[config.mk]
export PLATFORM = ihp-sg13g2
export DESIGN_NAME = fetch
export DESIGN_NICKNAME = d
export VERILOG_FILES = /design/src/rtl/fetch_pkg.sv /design/src/rtl/fetch_fifo.sv /design/src/rtl/fetch.sv
export SDC_FILE = /design/constraint.sdc
export NUM_CORES = 1
export LEC_CHECK = 0
export BUFFER_PORTS_ARGS = -buffer_cell sg13g2_buf_2
export CORE_MARGIN = 20
export CORE_UTILIZATION = 47
export DETAILED_ROUTE_END_ITERATION = 8
export MAX_ROUTING_LAYER = Metal4
export PLACE_DENSITY = 0.79
export SETUP_SLACK_MARGIN = 0.5
export SLEW_MARGIN = 5
export SYNTH_ARGS = -nofsm -noshare
export SYNTH_HDL_FRONTEND = slang
export SYNTH_SLANG_ARGS = --single-unit
[constraint.sdc]
create_clock -name clk -period 2.6 [get_ports clk]
set_input_delay 0.39 -clock clk [delete_from_list [all_inputs] [get_ports clk]]
set_output_delay 0.39 -clock clk [all_outputs]
set_load 0.01 [all_outputs]
[src/rtl/fetch_pkg.sv]
// Shared constants and types for the RV32I instruction fetch unit.
package fetch_pkg;

    localparam logic [31:0] INSN_NOP         = 32'h0000_0013;
    localparam logic [31:0] RESET_PC_DEFAULT = 32'h0000_0000;

    typedef struct packed {
        logic [31:0] pc;
        logic [31:0] insn;
    } fetch_entry_t;

    function automatic logic [31:0] word_align(input logic [31:0] addr);
        return addr & 32'hFFFF_FFFC;
    endfunction

endpackage

[src/rtl/fetch_fifo.sv]
// Purpose: DEPTH-entry synchronous FIFO with flush and occupancy count.
// Latency: a pushed entry is visible at the head on the following cycle.
// Backpressure: none internally; the caller must not push when full without a pop.
module fetch_fifo #(
    parameter int WIDTH = 64,
    parameter int DEPTH = 2
) (
    input  logic                         clk,
    input  logic                         rst_n,
    input  logic                         flush,
    input  logic                         push,
    input  logic [WIDTH-1:0]             push_dat,
    input  logic                         pop,
    output logic [WIDTH-1:0]             head_dat,
    output logic [$clog2(DEPTH+1)-1:0]   count
);

    localparam int AW = $clog2(DEPTH);
    localparam int CW = $clog2(DEPTH + 1);

    logic [WIDTH-1:0] mem [DEPTH];
    logic [AW-1:0]    rd_ptr;
    logic [AW-1:0]    wr_ptr;
    logic             do_push;
    logic             do_pop;

    assign do_pop   = pop && (count != '0);
    // A full FIFO still accepts a push when the head leaves in the same cycle.
    assign do_push  = push && ((count != CW'(DEPTH)) || do_pop);
    assign head_dat = mem[rd_ptr];

    always_ff @(posedge clk or negedge rst_n) begin
        if (!rst_n) begin
            rd_ptr <= '0;
            wr_ptr <= '0;
            count  <= '0;
            for (int i = 0; i < DEPTH; i++) begin
                mem[i] <= '0;
            end
        end else if (flush) begin
            rd_ptr <= '0;
            wr_ptr <= '0;
            count  <= '0;
        end else begin
            if (do_push) begin
                mem[wr_ptr] <= push_dat;
                wr_ptr      <= wr_ptr + AW'(1);
            end
            if (do_pop) begin
                rd_ptr <= rd_ptr + AW'(1);
            end
            count <= count + CW'(do_push) - CW'(do_pop);
        end
    end

    a_no_overflow: assert property (@(posedge clk) disable iff (!rst_n)
        (push && !flush) |-> ((count != CW'(DEPTH)) || pop));

endmodule

[src/rtl/fetch.sv]
// Purpose: RV32I fetch; issues word requests, buffers {pc, insn}, flushes on redirect.
// Latency: response to insn_valid is 1 cycle; first insn appears 2 cycles after first accept.
// Backpressure: requests are credit-limited so in-flight plus buffered words never exceed DEPTH.
module fetch
    import fetch_pkg::*;
#(
    parameter logic [31:0] RESET_PC = RESET_PC_DEFAULT,
    parameter int          DEPTH    = 2
) (
    input  logic        clk,
    input  logic        rst_n,
    input  logic        redirect,
    input  logic [31:0] redirect_pc,
    output logic        imem_req_valid,
    input  logic        imem_req_ready,
    output logic [31:0] imem_req_addr,
    input  logic        imem_resp_valid,
    input  logic [31:0] imem_resp_data,
    output logic        insn_valid,
    input  logic        insn_ready,
    output logic [31:0] insn,
    output logic [31:0] insn_pc
);

    localparam int CW = $clog2(DEPTH + 1);

    logic [31:0]   pc;
    logic [CW-1:0] outstanding;
    logic [CW-1:0] drop;
    logic [CW-1:0] fifo_count;
    logic [31:0]   resp_pc;
    logic          credit_ok;
    logic          req_fire;
    logic          resp_keep;
    fetch_entry_t  push_entry;
    fetch_entry_t  head_entry;

    assign credit_ok      = ({1'b0, outstanding} + {1'b0, fifo_count}) < (CW + 1)'(DEPTH);
    assign imem_req_valid = rst_n && !redirect && credit_ok;
    assign imem_req_addr  = pc;
    assign req_fire       = imem_req_valid && imem_req_ready;

    // Responses for requests issued before a redirect are counted off by drop.
    assign resp_keep  = imem_resp_valid && !redirect && (drop == '0);
    assign push_entry = '{pc: resp_pc, insn: imem_resp_data};

    // The pcq occupancy is the outstanding-request count.
    fetch_fifo #(
        .WIDTH (32),
        .DEPTH (DEPTH)
    ) u_pcq (
        .clk      (clk),
        .rst_n    (rst_n),
        .flush    (1'b0),
        .push     (req_fire),
        .push_dat (pc),
        .pop      (imem_resp_valid),
        .head_dat (resp_pc),
        .count    (outstanding)
    );

    fetch_fifo #(
        .WIDTH (64),
        .DEPTH (DEPTH)
    ) u_out_fifo (
        .clk      (clk),
        .rst_n    (rst_n),
        .flush    (redirect),
        .push     (resp_keep),
        .push_dat (push_entry),
        .pop      (insn_valid && insn_ready),
        .head_dat (head_entry),
        .count    (fifo_count)
    );

    assign insn_valid = (fifo_count != '0);
    assign insn       = head_entry.insn;
    assign insn_pc    = head_entry.pc;

    always_ff @(posedge clk or negedge rst_n) begin
        if (!rst_n) begin
            pc   <= RESET_PC;
            drop <= '0;
        end else if (redirect) begin
            pc   <= word_align(redirect_pc);
            // Every request still in flight after this cycle is stale.
            drop <= outstanding - CW'(imem_resp_valid);
        end else begin
            if (req_fire) begin
                pc <= pc + 32'd4;
            end
            if (imem_resp_valid && (drop != '0)) begin
                drop <= drop - CW'(1);
            end
        end
    end

    a_resp_expected: assert property (@(posedge clk) disable iff (!rst_n)
        imem_resp_valid |-> (outstanding != '0));

endmodule
[ihp-sg13g2_excerpts/config.mk]
# Excerpt of ihp-sg13g2/config.mk
# The design's config.mk overrides what is set with ?=.
export DONT_USE_CELLS += \
sg13g2_lgcp_1 \
sg13g2_sighold \
sg13g2_slgcp_1 \
sg13g2_dfrbp_2
export MIN_ROUTING_LAYER    ?= Metal2
export MAX_ROUTING_LAYER    ?= Metal5
[ihp-sg13g2_excerpts/tech.lef]
# Excerpt of ihp-sg13g2/lef/sg13g2_tech.lef
LAYER Metal2
  TYPE ROUTING ;
  DIRECTION VERTICAL ;
  PITCH 0.48 ;
  WIDTH 0.20 ;
END Metal2
LAYER Metal3
  TYPE ROUTING ;
  DIRECTION HORIZONTAL ;
  PITCH 0.42 ;
  WIDTH 0.20 ;
END Metal3
LAYER Metal4
  TYPE ROUTING ;
  DIRECTION VERTICAL ;
  PITCH 0.48 ;
  WIDTH 0.20 ;
END Metal4
LAYER Metal5
  TYPE ROUTING ;
  DIRECTION HORIZONTAL ;
  PITCH 0.42 ;
  WIDTH 0.20 ;
END Metal5
# Excerpt of ihp-sg13g2/lef/sg13g2_stdcell.lef
SITE CoreSite
  CLASS CORE ;
  SIZE 0.48 BY 3.78 ;
END CoreSite
[ihp-sg13g2_excerpts/setRC.tcl]
# Excerpt of ihp-sg13g2/setRC.tcl
# kohm/um and pF/um, for estimates until the routed wires are extracted.
set_layer_rc -layer Metal2 -resistance 2.53519E-03 -capacitance 1.69121E-04
set_layer_rc -layer Metal3 -resistance 1.54329E-03 -capacitance 1.82832E-04
set_layer_rc -layer Metal4 -resistance 6.31424E-04 -capacitance 1.66454E-04
set_layer_rc -layer Metal5 -resistance 6.84051E-04 -capacitance 8.57431E-05
set_wire_rc -signal -resistance 2.07259E-03 -capacitance 1.73072E-04
set_wire_rc -clock -resistance 2.48603E-03 -capacitance 1.44812E-04
[ihp-sg13g2_excerpts/cells.lib]
/* Parts of the Liberty data used for synthesis and timing (excerpt, values as in the source).
   Cells: for some kinds of gate, the type with the most total area after synthesis of the first
   run. Some cells of the worst setup path after synthesis of the first run are included. Delay
   tables are given for some arcs of that path, cut to the rows and columns near its slews and
   loads. Where several tables fit an arc's edges, the slowest sets its delay; tables that set no
   delay on this path are left out. The other tables are samples, cut to their first index points.
   Everything else is left out. */
/* ihp-sg13g2/lib/sg13g2_stdcell_typ_1p20V_25C.lib */
library (sg13g2_stdcell_typ_1p20V_25C) {
  delay_model : table_lookup;
  capacitive_load_unit (1,pf);
  leakage_power_unit : "1pW";
  time_unit : "1ns";
  voltage_unit : "1V";
  input_threshold_pct_fall : 50;
  input_threshold_pct_rise : 50;
  nom_temperature : 25;
  nom_voltage : 1.2;
  output_threshold_pct_fall : 50;
  output_threshold_pct_rise : 50;
  slew_lower_threshold_pct_fall : 20;
  slew_lower_threshold_pct_rise : 20;
  slew_upper_threshold_pct_fall : 80;
  slew_upper_threshold_pct_rise : 80;
  operating_conditions (sg13g2_stdcell_typ_1p20V_25C) {
    process : 1;
    temperature : 25;
    voltage : 1.2;
  }
  power_lut_template (POWER_7x7ds1) {
    variable_1 : input_transition_time;
    variable_2 : total_output_net_capacitance;
  }
  lu_table_template (TIMING_DELAY_7x7ds1) {
    variable_1 : input_net_transition;
    variable_2 : total_output_net_capacitance;
  }
  power_lut_template (passive_POWER_7x1ds1) {
    variable_1 : input_transition_time;
  }
  cell (sg13g2_and2_1) {
    area : 9.072;
    pin (X) {
      direction : "output";
      function : "(A*B)";
      max_capacitance : 0.3;
      timing () {
        related_pin : "B";
        timing_sense : positive_unate;
        timing_type : combinational;
        cell_rise (TIMING_DELAY_7x7ds1) {
          index_1 ("0.0186, 0.0966");
          index_2 ("0.001, 0.0234");
          values ( \
            "0.0708644, 0.139707", \
            "0.101782, 0.171414" \
          );
        }
      }
    }
    pin (A) {
      direction : "input";
      capacitance : 0.00254256;
    }
    pin (B) {
      direction : "input";
      capacitance : 0.00253612;
    }
  }
  cell (sg13g2_buf_1) {
    area : 7.2576;
    cell_leakage_power : 110.317;
    pin (X) {
      direction : "output";
      function : "A";
      max_capacitance : 0.3;
    }
    pin (A) {
      direction : "input";
      capacitance : 0.00226339;
    }
  }
  cell (sg13g2_dfrbpq_1) {
    area : 48.9888;
    cell_leakage_power : 510.516;
    pin (Q) {
      direction : "output";
      function : "IQ";
      max_capacitance : 0.3;
    }
    pin (CLK) {
      direction : "input";
      capacitance : 0.00276968;
      internal_power () {
        rise_power (passive_POWER_7x1ds1) {
          index_1 ("0.0186, 0.0966");
          values ( \
            "0.0110468, 0.0106605" \
          );
        }
      }
    }
    pin (D) {
      direction : "input";
      capacitance : 0.00141962;
    }
    pin (RESET_B) {
      direction : "input";
      capacitance : 0.00508666;
    }
    ff (IQ,IQN) {
      clear : "RESET_B'";
      clocked_on : "CLK";
      next_state : "D";
    }
  }
  cell (sg13g2_mux2_1) {
    area : 18.144;
    cell_leakage_power : 246.339;
    pin (X) {
      direction : "output";
      function : "(!S*A0)+(S*A1)";
      max_capacitance : 0.3;
      timing () {
        related_pin : "S";
        timing_sense : negative_unate;
        timing_type : combinational;
        when : "(A0 * !A1)";
        cell_fall (TIMING_DELAY_7x7ds1) {
          index_1 ("0.0966, 0.174");
          index_2 ("0.001, 0.0234");
          values ( \
            "0.171992, 0.237997", \
            "0.193266, 0.259153" \
          );
        }
      }
      internal_power () {
        related_pin : "S";
        rise_power (POWER_7x7ds1) {
          index_1 ("0.0186, 0.0966, 0.174");
          index_2 ("0.001, 0.0234, 0.039");
          values ( \
            "0.00907677, 0.00945737, 0.00948487", \
            "0.00898543, 0.00934673, 0.00940513", \
            "0.00895423, 0.00924473, 0.00930633" \
          );
        }
      }
    }
    pin (A0) {
      direction : "input";
      capacitance : 0.00278055;
    }
    pin (A1) {
      direction : "input";
      capacitance : 0.00288461;
    }
    pin (S) {
      direction : "input";
      capacitance : 0.00505031;
    }
  }
  cell (sg13g2_nand2_1) {
    area : 7.2576;
    cell_leakage_power : 81.2456;
    pin (Y) {
      direction : "output";
      function : "!(A*B)";
      max_capacitance : 0.3;
    }
    pin (A) {
      direction : "input";
      capacitance : 0.00288593;
    }
    pin (B) {
      direction : "input";
      capacitance : 0.00297812;
    }
  }
  cell (sg13g2_nand3b_1) {
    area : 12.7008;
    pin (Y) {
      direction : "output";
      function : "!(!A_N*B*C)";
      max_capacitance : 0.3;
      timing () {
        related_pin : "B";
        timing_sense : negative_unate;
        timing_type : combinational;
        cell_fall (TIMING_DELAY_7x7ds1) {
          index_1 ("0.0186, 0.0966");
          index_2 ("0.001, 0.0234, 0.039");
          values ( \
            "0.0562315, 0.19242, 0.285745", \
            "0.0810279, 0.225939, 0.319727" \
          );
        }
      }
    }
    pin (A_N) {
      direction : "input";
      capacitance : 0.00222256;
    }
    pin (B) {
      direction : "input";
      capacitance : 0.00297309;
    }
    pin (C) {
      direction : "input";
      capacitance : 0.00298984;
    }
  }
  cell (sg13g2_nor2_1) {
    area : 7.2576;
    pin (Y) {
      direction : "output";
      function : "!(A+B)";
      max_capacitance : 0.3;
      timing () {
        related_pin : "A";
        timing_sense : negative_unate;
        timing_type : combinational;
        cell_rise (TIMING_DELAY_7x7ds1) {
          index_1 ("0.0186, 0.0966");
          index_2 ("0.001, 0.0234, 0.039");
          values ( \
            "0.0419479, 0.172917, 0.262696", \
            "0.0656106, 0.20404, 0.294121" \
          );
        }
      }
    }
    pin (A) {
      direction : "input";
      capacitance : 0.00304068;
    }
    pin (B) {
      direction : "input";
      capacitance : 0.00291906;
    }
  }
}
* After elaboration in Yosys (flattened, before gate mapping) *
Index checks and enable logic that the tools add are counted.

operators by class
  add/subtract/negate cells = 12
  $lt $le $gt $ge = 7
  equality and inequality tests = 2
  mux-type cells = 21
  bitwise operators = 5
  reductions and logical operators = 25

operators with widths
  cell                   count
  $mux 64                4
  $mux 32                6
  $bwmux 128             1
  $bwmux 64              1
  $demux 64 s1           1
  $add 32x3->32 const B  1
  $demux 32 s1           1
  $reduce_bool 2->1      7
  $logic_and 1x1->1      13
  $ge 2x2->1 const B     4
  $not 1->2              4
  $mux 2                 3
  $sub 2x1->2            3
  $add 1x1->1 const B    4
  $add 2x1->2            2
  $lt 2x1->1 const B     2
  $mux 1                 4
  $ne 2x2->1 const B     2
  $add 2x2->3            1
  $lt 3x2->1 const B     1
  $logic_not 2->1        1
  $logic_or 1x1->1       2
  $reduce_and 2->1       1
  $sub 2x1->2 const B    1
  2 further kinds        2

word-level totals
  flip-flop bits (word level) = 234
  logic and storage cells = 84

* Depth between registers and ports, before layout *
Gate-level depths: netlist of the first run.

  word-level depth = 8
  depth in mapped cells = 9
  mapped depth without buffers = 5

* Hierarchy *
Synthesis of the first run repeated with hierarchy kept, for this count alone.

second synthesis, totals
  cell total of the unflattened synthesis = 827
  area, all modules = 19867.0 um^2

by module, submodules not included
  module                   times used  cells each  area an instance (um^2)  sequential area each (um^2)
  fetch_fifo (u_out_fifo)  1           369         10681.4                  6466.5
  fetch_fifo (u_pcq)       1           196         5461.3                   3331.2
  fetch                    1           262         3724.3                   1567.6

* Worst setup path before layout of the first run *
No wires, ideal clock.

  kind = input-to-reg
  start = in redirect
  end = reg u_out_fifo.mem[34] in the netlist's numbering
  library setup time = 122 ps
  arrival time = 1392 ps
  data required time = 2478 ps
  path slack = 1086 ps
  stages on the path = 9
  cells stage by stage = buf_2 > nor2_1 > nand3b_1 > buf_2 > nor2_1 > and2_1 > buf_4 > buf_2 > mux2_1

between the ends
  longest elaborated chain between the ends = 5

ends and longest elaborated chain
  item                             line              source
  start: declaration               fetch.sv:12       input logic redirect,
  $logic_not 1->1                  fetch.sv:44       assign resp_keep = imem_resp_valid && !redirect && (drop == '0);
  $logic_and 1x1->1 (2 in series)  fetch.sv:44
  $logic_and 1x1->1                fetch_fifo.sv:29  assign do_push = push && ((count != CW'(DEPTH)) || do_pop);
  $reduce_and 2->1 (no line) *     --
  end signal: indexed assignment   fetch_fifo.sv:46  mem[wr_ptr] <= push_dat;
  end: declaration                 fetch_fifo.sv:21  logic [WIDTH-1:0] mem [DEPTH];

Every way passes the cells marked *; elsewhere a longest branch is shown, timed or not.
A chain may end at the register's enable or synchronous reset.

* Final worst setup path of the first run *
  start = reg u_out_fifo.rd_ptr
  end = out insn[14]

between the ends
  longest elaborated chain between the ends = 4

ends and longest elaborated chain
  item                                         line              source
  start: declaration                           fetch_fifo.sv:22  logic [AW-1:0] rd_ptr;
  start signal: assignment                     fetch_fifo.sv:50  rd_ptr <= rd_ptr + AW'(1);
  $not 1->2 (not written as such)              fetch_fifo.sv:30  assign head_dat = mem[rd_ptr];
  $mux 64 (not written as such) (3 in series)  fetch_fifo.sv:30
  end: declaration                             fetch.sv:21       output logic [31:0] insn,

Every way passes these cells. The select of a mux whose other input is x is not followed.

* Use of the excerpt's cells after synthesis of the first run *
cells by type
  library cell                   count  total area (um^2)
  dfrbpq_1                       224    10973.5
  mux2_1                         273    4953.3
  nand2_1                        41     297.6
  buf_1                          39     283.0
  nor2_1                         28     203.2
  and2_1                         7      63.5
  nand3b_1                       5      63.5
  types not in the excerpt (27)  213    2341.7
  all cells                      830    19179.3

* Cell delays on the worst setup path before layout of the first run *
No wires, ideal clock.

start of the path
  kind = input-to-reg
  arrival at the input port = 0.3900 ns

arc by arc
  library cell  pins    edge in and out  input slew (ns)  fanout  load capacitance (pF)  cell delay (ns)  output arrival (ns)
  buf_2         A -> X  fall -> fall     0.0000           8       0.0296                 0.0906           0.4806
  nor2_1        A -> Y  fall -> rise     0.0568           3       0.0084                 0.0982           0.5788
  nand3b_1      B -> Y  rise -> fall     0.0901           1       0.0026                 0.0891           0.6679
  buf_2         A -> X  fall -> fall     0.0564           7       0.0223                 0.1076           0.7755
  nor2_1        A -> Y  fall -> rise     0.0475           2       0.0077                 0.0907           0.8662
  and2_1        B -> X  rise -> rise     0.0849           1       0.0039                 0.1060           0.9722
  buf_4         A -> X  rise -> rise     0.0312           8       0.0262                 0.0982           1.0704
  buf_2         A -> X  rise -> rise     0.0435           10      0.0510                 0.1443           1.2147
  mux2_1        S -> X  rise -> fall     0.1126           1       0.0014                 0.1777           1.3924

at the end point
  arrival time = 1.3924 ns
  data required time = 2.4782 ns
  path slack = 1.0858 ns

==> out/results.txt, run 1 <==
#FFs+latches synth -> 224
DRC viols -> 0
# fillers -> 1985
HPWL Detailed -> 26.4 mm
Io pins -> 168
Ant. Diodes -> 0
CP Capture Type -> output pin
Rows -> 52
Max Buffers Root-to-Sink -> 3
Non-filler cells, final -> 1057
Util after Layout -> 55.4%
Worst IR Drop VDD -> 6690 uV
Fmax achieved -> 550 MHz
Metal2 wire length -> 17.6 mm
Critical-path maximum fanout -> 8
Seq/Total Area, Yosys -> 57.2%
Power, Total -> 11.9 mW
RSZ-0062 raised after global routing -> no
Vias in the first global route -> 7301
Num Clock Sinks -> 224
Top cells by area, synth -> dfrbpq_1 57%, mux2_1 26%, nand2_1 1.6%, buf_1 1.5%, buf_8 1.5%
Num CTS Buffers -> 33
Pleak -> 1270 nW
Worst EP required -> 2210 ps
Post-place setup slack -> 495 ps
Die X -> 242 um
Grt ovf -> 0
Mapped Cells -> 830
Max Cap Viol -> 0
Clk root buf -> buf_8
DR vias -> 6598
CTS H-tree lvls -> 2
Slew @ Worst Pin -> 350 ps
Status -> finished, final reports clean
Routed wl Metal4 -> 385 um
Largest net degree at the start of global routing -> 9
Tap cells -> 0
Avg WL per Cell -> 31.7 um
Die Height -> 242 um
Initial antenna violation count -> 0
Post-synth top flop -> dfrbpq_1
Most area-hungry cell type in the Yosys netlist -> dfrbpq_1
Pins over their fanout limit -> 0
Final WS setup -> 783 ps
Placed cells -> 1024
Post-Route WL -> 33.5 mm
Fin Setup TNS -> 0 ps
Cts hold-fix bufs -> 0
Final Instance Area -> 22000 sq um
# port buffers -> 161
Final Slew Violations -> 0
Critical Path AT -> 1430 ps
Total global routing track utilization -> 10.3%
Crit path time final -> 1820 ps
CTS tree -> built
Syn Std Cell Area -> 19200 sq um
Final hold vios -> 0
Period utilization -> 69.9%
Final Skew -> 6.81 ps
Yosys warning total -> 1
Placed Area -> 20600 sq um
Initial Utilization -> 48.4%
Worst slew margin -> 86.0%
Setup-failing EPs final -> 0
Share of layout cells above drive strength 1 -> 19.3%
Crit path kind -> reg2out
Pwr dens -> 540 nW/um^2
First-pass GRT wire length -> 51.1 mm
Hold slack -> 253 ps
Core Area -> 39600 sq um
Post-Syn Area per Cell -> 23.1 sq um
Post-synth cell types -> 34
Synthesis-to-finish area growth -> 14.5%
Latest clock arrival within the worst-skew pair -> 300 ps
Kind of start point of the critical path -> flip-flop
Remaining antenna violation count -> 0
Resize count post-CTS -> 0
Nets -> 1129
Post CTS Setup Buffer Count -> 0
Clk pin slew, worst setup/hold paths -> 30 ps
Placer congestion estimate -> 0.668
Die footprint -> 58600 sq um
DR iter-0 viols -> 304
Pre-antenna DRT Iters -> 4
Via density -> 6.24
Hold Path Class -> in2reg
Wire length on Metal3 -> 15.5 mm
Post-synth top area share -> 57.2%
[cells in the mapped netlist, drive strengths merged, types with 4 or more instances]
cell / count
nand3: 24
o21ai: 31
a22oi: 18
buf: 80
nand2: 41
and4: 5
nand3b: 5
nand4: 10
mux2: 275
or3: 4
and3: 4
dfrbpq: 224
xnor2: 5
nor4: 5
nand2b: 17
and2: 7
nor3: 7
nor2b: 10
inv: 12
a21oi: 10
nor2: 28
[layout make-up]
| class | count | area [sq um] | share of cell area [%] |
|---|---|---|---|
| multi-input combinational | 513 | 7230 | 32.9 |
| timing repair buffer | 271 | 2270 | 10.4 |
| sequential | 224 | 11000 | 50.0 |
| inverter | 12 | 65.3 | 0.297 |
| clock buffer | 33 | 1390 | 6.32 |
| tie | 4 | 29.0 | 0.132 |
[logic make-up after synthesis]
family / count (synthesis) / synth area share, %
multiplexers: 275 / 26.0
flip-flops: 224 / 57.2
AND/OR/NAND/NOR: 171 / 8.10
buffers and inverters: 92 / 5.05
AO/OA/AOI/OAI: 60 / 3.03
XOR/XNOR: 7 / 0.530
other: 1 / 0.0378
[cell usage in the layout (no fill, tap or decap), drive strengths merged]
cell type | netlist | routed
a21oi | 10 | 10
a221oi | 1 | 1
a22oi | 18 | 18
and2 | 7 | 7
and3 | 4 | 4
and4 | 5 | 5
buf | 80 | 304
dfrbpq | 224 | 224
inv | 12 | 12
mux2 | 275 | 275
nand2 | 41 | 41
nand2b | 17 | 17
nand3 | 24 | 24
nand3b | 5 | 5
nand4 | 10 | 10
nor2 | 28 | 28
nor2b | 10 | 10
nor3 | 7 | 7
nor4 | 5 | 5
o21ai | 31 | 31
or2 | 2 | 2
or3 | 4 | 4
or4 | 2 | 2
tielo | 1 | 4
xnor2 | 5 | 5
xor2 | 2 | 2
[power breakdown]
| group | internal, mW | total, mW | switching (mW) |
|---|---|---|---|
| clock network | 1.70 | 2.61 | 0.916 |
| logic | 1.40 | 2.31 | 0.906 |
| registers | 6.46 | 6.94 | 0.478 |
| total | 9.56 | 11.9 | 2.30 |
[registers in the layout, indices dropped and copies added (netlist names)]
register	cells
imem_req_addr	30
u_pcq.mem	60
u_out_fifo.rd_ptr	1
u_pcq.wr_ptr	1
u_out_fifo.mem	124
drop	2
u_out_fifo.wr_ptr	1
u_pcq.rd_ptr	1
u_out_fifo.count	2
u_pcq.count	2
[metal layers]
metal | part of all wire, % | vias to the layer above | GRT usage (%)
Metal5 | 0 | - | -
Metal2 | 52 | 2956 | 18.0
Metal4 | 1.1 | 0 | 0
Metal3 | 46 | 83 | 12.4
Metal1 | - | 3559 | -
[critical path: stages (launching register included)]
cell and delay (ps):
dfrbpq_1 290, buf_1 250, buf_1 280, mux2_1 220, buf_2 90
[final timing paths]
check,from,end,slack [ps],cells past startpoint
worst max-delay path,u_out_fifo.rd_ptr,insn[14],780,4
worst min-delay path,redirect_pc[22],imem_req_addr[22],250,3
worst max register to register,drop[0],u_out_fifo.mem[31],850,7
worst min register to register,u_pcq.mem[15],u_pcq.mem[15],280,2
max in group asynchronous,rst_n,u_pcq.mem[30],1020,7
min in group asynchronous,rst_n,imem_req_addr[7],320,1
No activity file was read; power rests on OpenSTA's default activity.
==> run 2: changes to the inputs <==
- PLACE_DENSITY: 0.79 -> 0.82
- clock period: 2.6 -> 1.6 ns (I/O delays scaled with it)
==> run 2 against run 1 <==
  * Largest cell class unchanged
  * Clock skew barely moved
  * Critical path depth grew 3
  * Core utilization rose by 8.3 points
  * Total power grew 68%
  * Cell area is 15% higher
  * Critical endpoint is now imem_req_addr[31]
  * Die area did not move
==> out/results.txt, run 2 (synthesis gave the netlist of run 1 again) <==
Clk root buf -> buf_8 (unchanged)
RSZ-0062 raised after global routing -> yes (was no)
Max incr delay on CP -> 190 ps (was 290 ps)
Clk pin slew, worst setup/hold paths -> 30 ps (about the same)
R2R Path Start -> imem_req_addr[11] (was drop[0])
Initial antenna violation count -> 0 (unchanged)
Biggest register -> u_out_fifo.mem (unchanged)
Final Instance Area -> 25200 sq um (was 22000 sq um)
Post-Route WL -> 38.4 mm (was 33.5 mm)
HPWL Detailed -> 27.0 mm (was 26.4 mm)
Worst slew margin -> 90.3% (was 86.0%)
CP max-delay cell -> dfrbpq_1 (unchanged)
Util after Layout -> 63.7% (was 55.4%)
Max Buffers Root-to-Sink -> 3 (unchanged)
Latest clock arrival within the worst-skew pair -> 300 ps (about the same)
Worst IR Drop VDD -> 12400 uV (was 6690 uV)
Final Slew Violations -> 0 (unchanged)
Kind of start point of the critical path -> flip-flop (unchanged)
Hold_sp -> redirect_pc[22] (unchanged)
Final hold vios -> 0 (unchanged)
Avg WL per Cell -> 32.7 um (was 31.7 um)
Slew @ Worst Pin -> 242 ps (was 350 ps)
Pre-antenna DRT Iters -> 4 (unchanged)
Die Height -> 242 um (unchanged)
Synthesis-to-finish area growth -> 31.5% (was 14.5%)
Psw -> 4.02 mW (was 2.30 mW)
Ant. Diodes -> 0 (unchanged)
Initial Utilization -> 48.4% (unchanged)
Crit path time final -> 1290 ps
CTS H-tree lvls -> 2 (unchanged)
Nets -> 1246 (was 1129)
Pleak -> 1180 nW (was 1270 nW)
WHS Endpoint -> imem_req_addr[22] (unchanged)
Cts hold-fix bufs -> 0 (unchanged)
Num CTS Buffers -> 33 (unchanged)
Highest routed layer -> Metal4 (unchanged)
Period utilization -> 80.8%
Int Pwr -> 16.0 mW (was 9.56 mW)
Wire length on Metal3 -> 16.8 mm (was 15.5 mm)
Crit-path leading delay family -> simple AND/OR/NAND/NOR gates (was buffers and inverters)
Crit Reg-Reg Endpoint -> imem_req_addr[31] (was u_out_fifo.mem[31])
Final WS setup -> 307 ps (was 783 ps)
CTS tree -> built (unchanged)
CP Capture Type -> flip-flop (was output pin)
Most frequent cells in the layout -> 273 x mux2_1, 213 x dfrbpq_1, 187 x buf_2 (was 273 x mux2_1, 224 x dfrbpq_1, 165 x buf_2)
DR iter-0 viols -> 312 (was 304)
Setup-failing EPs final -> 0 (unchanged)
Hold Path Class -> in2reg (unchanged)
Total global routing track utilization -> 11.0% (was 10.3%)
Power, Total -> 20.0 mW (was 11.9 mW)
Placed Area -> 20900 sq um (was 20600 sq um)
Die footprint -> 58600 sq um (unchanged)
Via density -> 6.22 (was 6.24)
Status -> finished, final reports clean (unchanged)
Rows -> 52 (unchanged)
Grt ovf -> 0 (unchanged)
Hold path depth -> 3 (unchanged)
DR vias -> 7308 (was 6598)
# fillers -> 1689 (was 1985)
Max Cap Viol -> 0 (unchanged)
Core Area -> 39600 sq um (unchanged)
Bufs and invs on worst path -> 2 (was 3)
Max reg flops -> 124 (unchanged)
Clock group share of total power -> 21.4% (was 22.0%)
Final Skew -> 7.00 ps (was 6.81 ps)
Largest net degree at the start of global routing -> 9 (unchanged)
Post-place setup slack -> 113 ps (was 495 ps)
Remaining antenna violation count -> 0 (unchanged)
Sw frac -> 20.1% (was 19.4%)
Num Clock Sinks -> 224 (unchanged)
Commonest non-fill, non-tap cell in the layout -> mux2_1 (unchanged)
# port buffers -> 161 (unchanged)
Routed wl Metal4 -> 703 um (was 385 um)
Placer congestion estimate -> 0.677 (was 0.668)
Io pins -> 168 (unchanged)
Pins over their fanout limit -> 0 (unchanged)
Reg2Reg Depth -> 7 (unchanged)
Pwr dens -> 791 nW/um^2 (was 540 nW/um^2)
First-pass GRT wire length -> 54.9 mm (was 51.1 mm)
WP depth -> 7 (was 4)
CP dominant cell by count -> nand4_1 (was buf_1)
Vias in the first global route -> 7661 (was 7301)
Critical-path maximum fanout -> 7 (was 8)
Reg power frac -> 56.7% (was 58.5%)
DRC viols -> 0 (unchanged)
Critical path cell sequence -> nand4_1 > nor4_2 > buf_2 > buf_8 > nand4_1 > mux2_1 > nand2_1 (was buf_1 > buf_1 > mux2_1 > buf_2)
Share of layout cells above drive strength 1 -> 30.4% (was 19.3%)
Metal2 wire length -> 20.9 mm (was 17.6 mm)
Beginning of the critical path -> imem_req_addr[11] (was u_out_fifo.rd_ptr)
Crit path kind -> reg2reg (was reg2out)
Tap cells -> 0 (unchanged)
Fin Setup TNS -> 0 ps (unchanged)
Worst EP required -> 1770 ps (was 2210 ps)
Fmax achieved -> 773 MHz
R2R setup slack -> 310 ps (was 850 ps)
Critical Path AT -> 1470 ps (was 1430 ps)
Combinational group share of total power -> 21.9% (was 19.5%)
Die X -> 242 um (unchanged)
-- run 2: cell type report --
cell class | count | area, sq um | area share [%]
flip-flops and latches | 224 | 11000 | 43.6
repair buffers | 388 | 5360 | 21.3
clock buffers | 33 | 1390 | 5.50
tie cells | 4 | 29.0 | 0.115
multi-input cells | 513 | 7390 | 29.3
inverters | 12 | 67.1 | 0.266
-- run 2: power groups by stage --
stage	Sequential, mW	Combinational (mW)	Clock [mW]
after global placement	11.3	3.82	0
final	11.3	4.38	4.28
after global routing	11.5	4.74	4.50
after CTS	11.3	4.09	4.30
after floorplan	11.0	2.76	0
after detailed placement	11.3	3.90	0
-- run 2: worst max path at each step --
stage	end	slack, ps
6_report	imem_req_addr[31]	310
5_1_grt	imem_req_addr[31]	220
4_1_cts	insn[25]	290
3_5_place_dp	u_pcq.mem[36]	110
3_3_place_gp	u_pcq.mem[36]	130
2_1_floorplan	imem_req_addr[27]	310
-- run 2: worst min-delay path, delay by kind of cell --
| family | cells | cell delay [ps] |
|---|---|---|
| buf+inv | 1 | 60 |
| simple gates | 2 | 70 |
-- run 2: per-layer routing --
metal   vias up  GRT usage, %
Metal5        -             -
Metal4        0             0
Metal3      108          12.9
Metal2     3399          19.5
Metal1     3801             -
-- run 2: timing repair --
item / in CTS / in global routing
hold endpoints to repair: 0 / 0
resized for setup: 103 / 152
pin swaps: 16 / 41
setup endpoints to repair: 281 / 329
setup buffers: 46 / 49
-- run 2: through the flow --
| stage | hold slack (ps) | std cells |
|---|---|---|
| global route | 95.5 | 1174 |
| floorplan | 263 | 833 |
| CTS | 93.7 | 1125 |
| global placement | 272 | 1046 |
| detailed placement | 278 | 1046 |
| finish | 115 | 1174 |
==> run 3: changes to the inputs <==
- clock period: 1.6 -> 1.05 ns (I/O delays scaled with it)
==> run 3 against run 2 <==
  * Count of clock-buffer cells in the layout unchanged
  * First-iteration DRC count rose by 87%
  * Total power is 58% higher
  * Wire length grew 20%
  * Sequential power up 54%
  * Critical path type unchanged
  * Flip-flop and latch count stayed put
  * Via count is 13% higher
  * Critical endpoint is now imem_req_addr[19]
  * Largest power group unchanged
  * Highest routed layer unchanged
  * Cell area grew 7.2%
  * The run now ends with setup timing unresolved
  * Clock skew is 3.8 ps higher
  * Die area unchanged
==> out/results.txt, run 3 (synthesis gave the netlist of run 1 again) <==
Status -> finished, violations left (was finished, final reports clean)
Violated checks -> setup timing
Fin Setup TNS -> -45080 ps (was 0 ps)
Sw frac -> 21.2% (was 20.1%)
Cts hold-fix bufs -> 0 (unchanged)
# fillers -> 1496 (was 1689)
DR vias -> 8264 (was 7308)
Pins over their fanout limit -> 0 (unchanged)
Pleak -> 1130 nW (was 1180 nW)
Final WS setup -> -378 ps (was 307 ps)
CTS H-tree lvls -> 2 (unchanged)
Hold_sp -> redirect_pc[22] (unchanged)
Crit path time final -> 1430 ps (was 1290 ps)
Avg WL per Cell -> 37.8 um (was 32.7 um)
Hold path depth -> 3 (unchanged)
FF/Latch Area -> 11000 sq um (about the same)
Crit Reg-Reg Endpoint -> imem_req_addr[19] (was imem_req_addr[31])
Die Height -> 242 um (unchanged)
Clk root buf -> buf_8 (unchanged)
Final Slew Violations -> 0 (unchanged)
Synthesis-to-finish area growth -> 41.0% (was 31.5%)
Max reg flops -> 124 (unchanged)
Critical Path AT -> 1610 ps (was 1470 ps)
Multi-input gate area -> 7430 sq um (was 7390 sq um)
Remaining antenna violation count -> 0 (unchanged)
Non-filler cells, final -> 1218 (was 1174)
Rows -> 52 (unchanged)
CTS tree -> built (unchanged)
# port buffers -> 161 (unchanged)
R2R setup slack -> -380 ps (was 310 ps)
Commonest non-fill, non-tap cell in the layout -> mux2_1 (unchanged)
Via density -> 6.78 (was 6.22)
Post-place setup slack -> -240 ps (was 113 ps)
Total global routing track utilization -> 12.5% (was 11.0%)
Num CTS Buffers -> 33 (unchanged)
Num Clock Sinks -> 224 (unchanged)
Hold Path Class -> in2reg (unchanged)
Period utilization -> 136% (was 80.8%)
Setup-failing EPs final -> 285 (was 0)
Worst EP required -> 1230 ps (was 1770 ps)
Most frequent cells in the layout -> 273 x mux2_1, 189 x dfrbpq_1, 170 x buf_2 (was 273 x mux2_1, 213 x dfrbpq_1, 187 x buf_2)
Largest net degree at the start of global routing -> 9 (unchanged)
CP Capture Type -> flip-flop (unchanged)
Int Pwr -> 24.9 mW (was 16.0 mW)
Tap cells -> 0 (unchanged)
Vias in the first global route -> 8258 (was 7661)
Final Skew -> 10.8 ps (was 7.00 ps)
Max Buffers Root-to-Sink -> 3 (unchanged)
Worst slew margin -> 89.5% (was 90.3%)
Util after Layout -> 68.2% (was 63.7%)
Core Area -> 39600 sq um (unchanged)
Initial antenna violation count -> 0 (unchanged)
Critical-path maximum fanout -> 7 (unchanged)
Combinational group share of total power -> 23.9% (was 21.9%)
Share of layout cells above drive strength 1 -> 37.8% (was 30.4%)
DR iter-0 viols -> 584 (was 312)
Die X -> 242 um (unchanged)
Worst IR Drop VDD -> 19500 uV (was 12400 uV)
Placer congestion estimate -> 0.664 (was 0.677)
Clock group share of total power -> 21.0% (was 21.4%)
Post-Route WL -> 46.1 mm (was 38.4 mm)
Placed cells -> 1098 (was 1046)
RSZ-0062 raised after global routing -> yes (unchanged)
First-pass GRT wire length -> 61.6 mm (was 54.9 mm)
Max Cap Viol -> 0 (unchanged)
Latest clock arrival within the worst-skew pair -> 300 ps (about the same)
R2R Path Start -> imem_req_addr[15] (was imem_req_addr[11])
Kind of start point of the critical path -> flip-flop (unchanged)
HPWL Detailed -> 27.9 mm (was 27.0 mm)
Fmax achieved -> 700 MHz (was 773 MHz)
Psw -> 6.70 mW (was 4.02 mW)
Initial Utilization -> 48.4% (unchanged)
Crit path kind -> reg2reg (unchanged)
DRC viols -> 0 (unchanged)
WHS Endpoint -> imem_req_addr[22] (unchanged)
Placed Area -> 22000 sq um (was 20900 sq um)
Ant. Diodes -> 0 (unchanged)
Final Instance Area -> 27000 sq um (was 25200 sq um)
Pwr dens -> 1170 nW/um^2 (was 791 nW/um^2)
Biggest register -> u_out_fifo.mem (unchanged)
Io pins -> 168 (unchanged)
Slew @ Worst Pin -> 264 ps (was 242 ps)
Clk pin slew, worst setup/hold paths -> 30 ps (about the same)
Nets -> 1290 (was 1246)
Reg2Reg Depth -> 9 (was 7)
Final hold vios -> 0 (unchanged)
Pre-antenna DRT Iters -> 5 (was 4)
Die footprint -> 58600 sq um (unchanged)
Reg power frac -> 55.1% (was 56.7%)
Grt ovf -> 0 (unchanged)
[run 3: cell count changes in the layout (fill, tap and decap cells not counted), moves of 4 or more]
cell	change
buf_1	-26
buf_2	-17
buf_4	+6
buf_8	+78
dfrbpq_1	-24
dfrbpq_2	+24
nand2_1	-8
nand2_2	+8
nor3_1	-4
nor3_2	+4
[run 3: power groups by stage]
stage | combinational (mW) | clock [mW] | sequential, mW
after floorplan | 4.40 | 0 | 16.9
after global placement | 6.09 | 0 | 17.1
after detailed placement | 6.20 | 0 | 17.3
after CTS | 6.91 | 6.57 | 17.2
after global routing | 8.08 | 6.92 | 17.6
final | 7.56 | 6.65 | 17.4
[run 3: metrics by stage]
step / hold slack (ps) / power, mW
after CTS: 13.2 / 30.7
after global placement: 271 / 23.2
after global routing: 16.2 / 32.6
final: 44.2 / 31.6
after detailed placement: 277 / 23.5
after floorplan: 255 / 21.3
[run 3: area by class of cell]
type                            count  share of cell area, %
Timing Repair Buffer              432                   26.2
Clock buffer                       33                   5.13
Multi-Input combinational cell    513                   27.5
Tie cell                            4                  0.107
Inverter                           12                  0.262
Sequential cell                   224                   40.8
[run 3: worst max-delay path, stage by stage, from the launching register on]
cell      delay, ps
dfrbpq_2        190
nand4_1         210
nor4_2          270
buf_8           150
buf_1            80
buf_2            80
buf_8            70
a21oi_1          70
o21ai_1         120
nand2_1          70
[run 3: worst max-delay path by stage]
stage,startpoint,slack [ps],to,cells after the start
floorplan,imem_req_addr[2],-240,imem_req_addr[27],7
global placement,rst_n,-230,u_out_fifo.mem[17],6
detailed placement,rst_n,-240,u_out_fifo.mem[17],6
CTS,imem_req_addr[2],-190,imem_req_addr[20],8
global route,imem_req_addr[9],-460,imem_req_addr[16],9
finish,imem_req_addr[15],-380,imem_req_addr[19],9
[run 3: routing by layer]
layer / share of wire, % / vias up / GRT usage [%] / wire length, um
Metal3: 40 / 365 / 13.6 / 18500
Metal2: 55 / 3999 / 23.5 / 25200
Metal1: - / 3900 / - / -
Metal4: 5.4 / 0 / 0.134 / 2480
Metal5: 0 / - / - / 0
[run 3: repair_timing]
item / 4_1_cts / 5_1_grt
setup endpoints to repair: 518 / 335
gates resized for setup: 244 / 126
gates cloned: 0 / 0
pin swaps: 25 / 30
setup buffers: 57 / 30
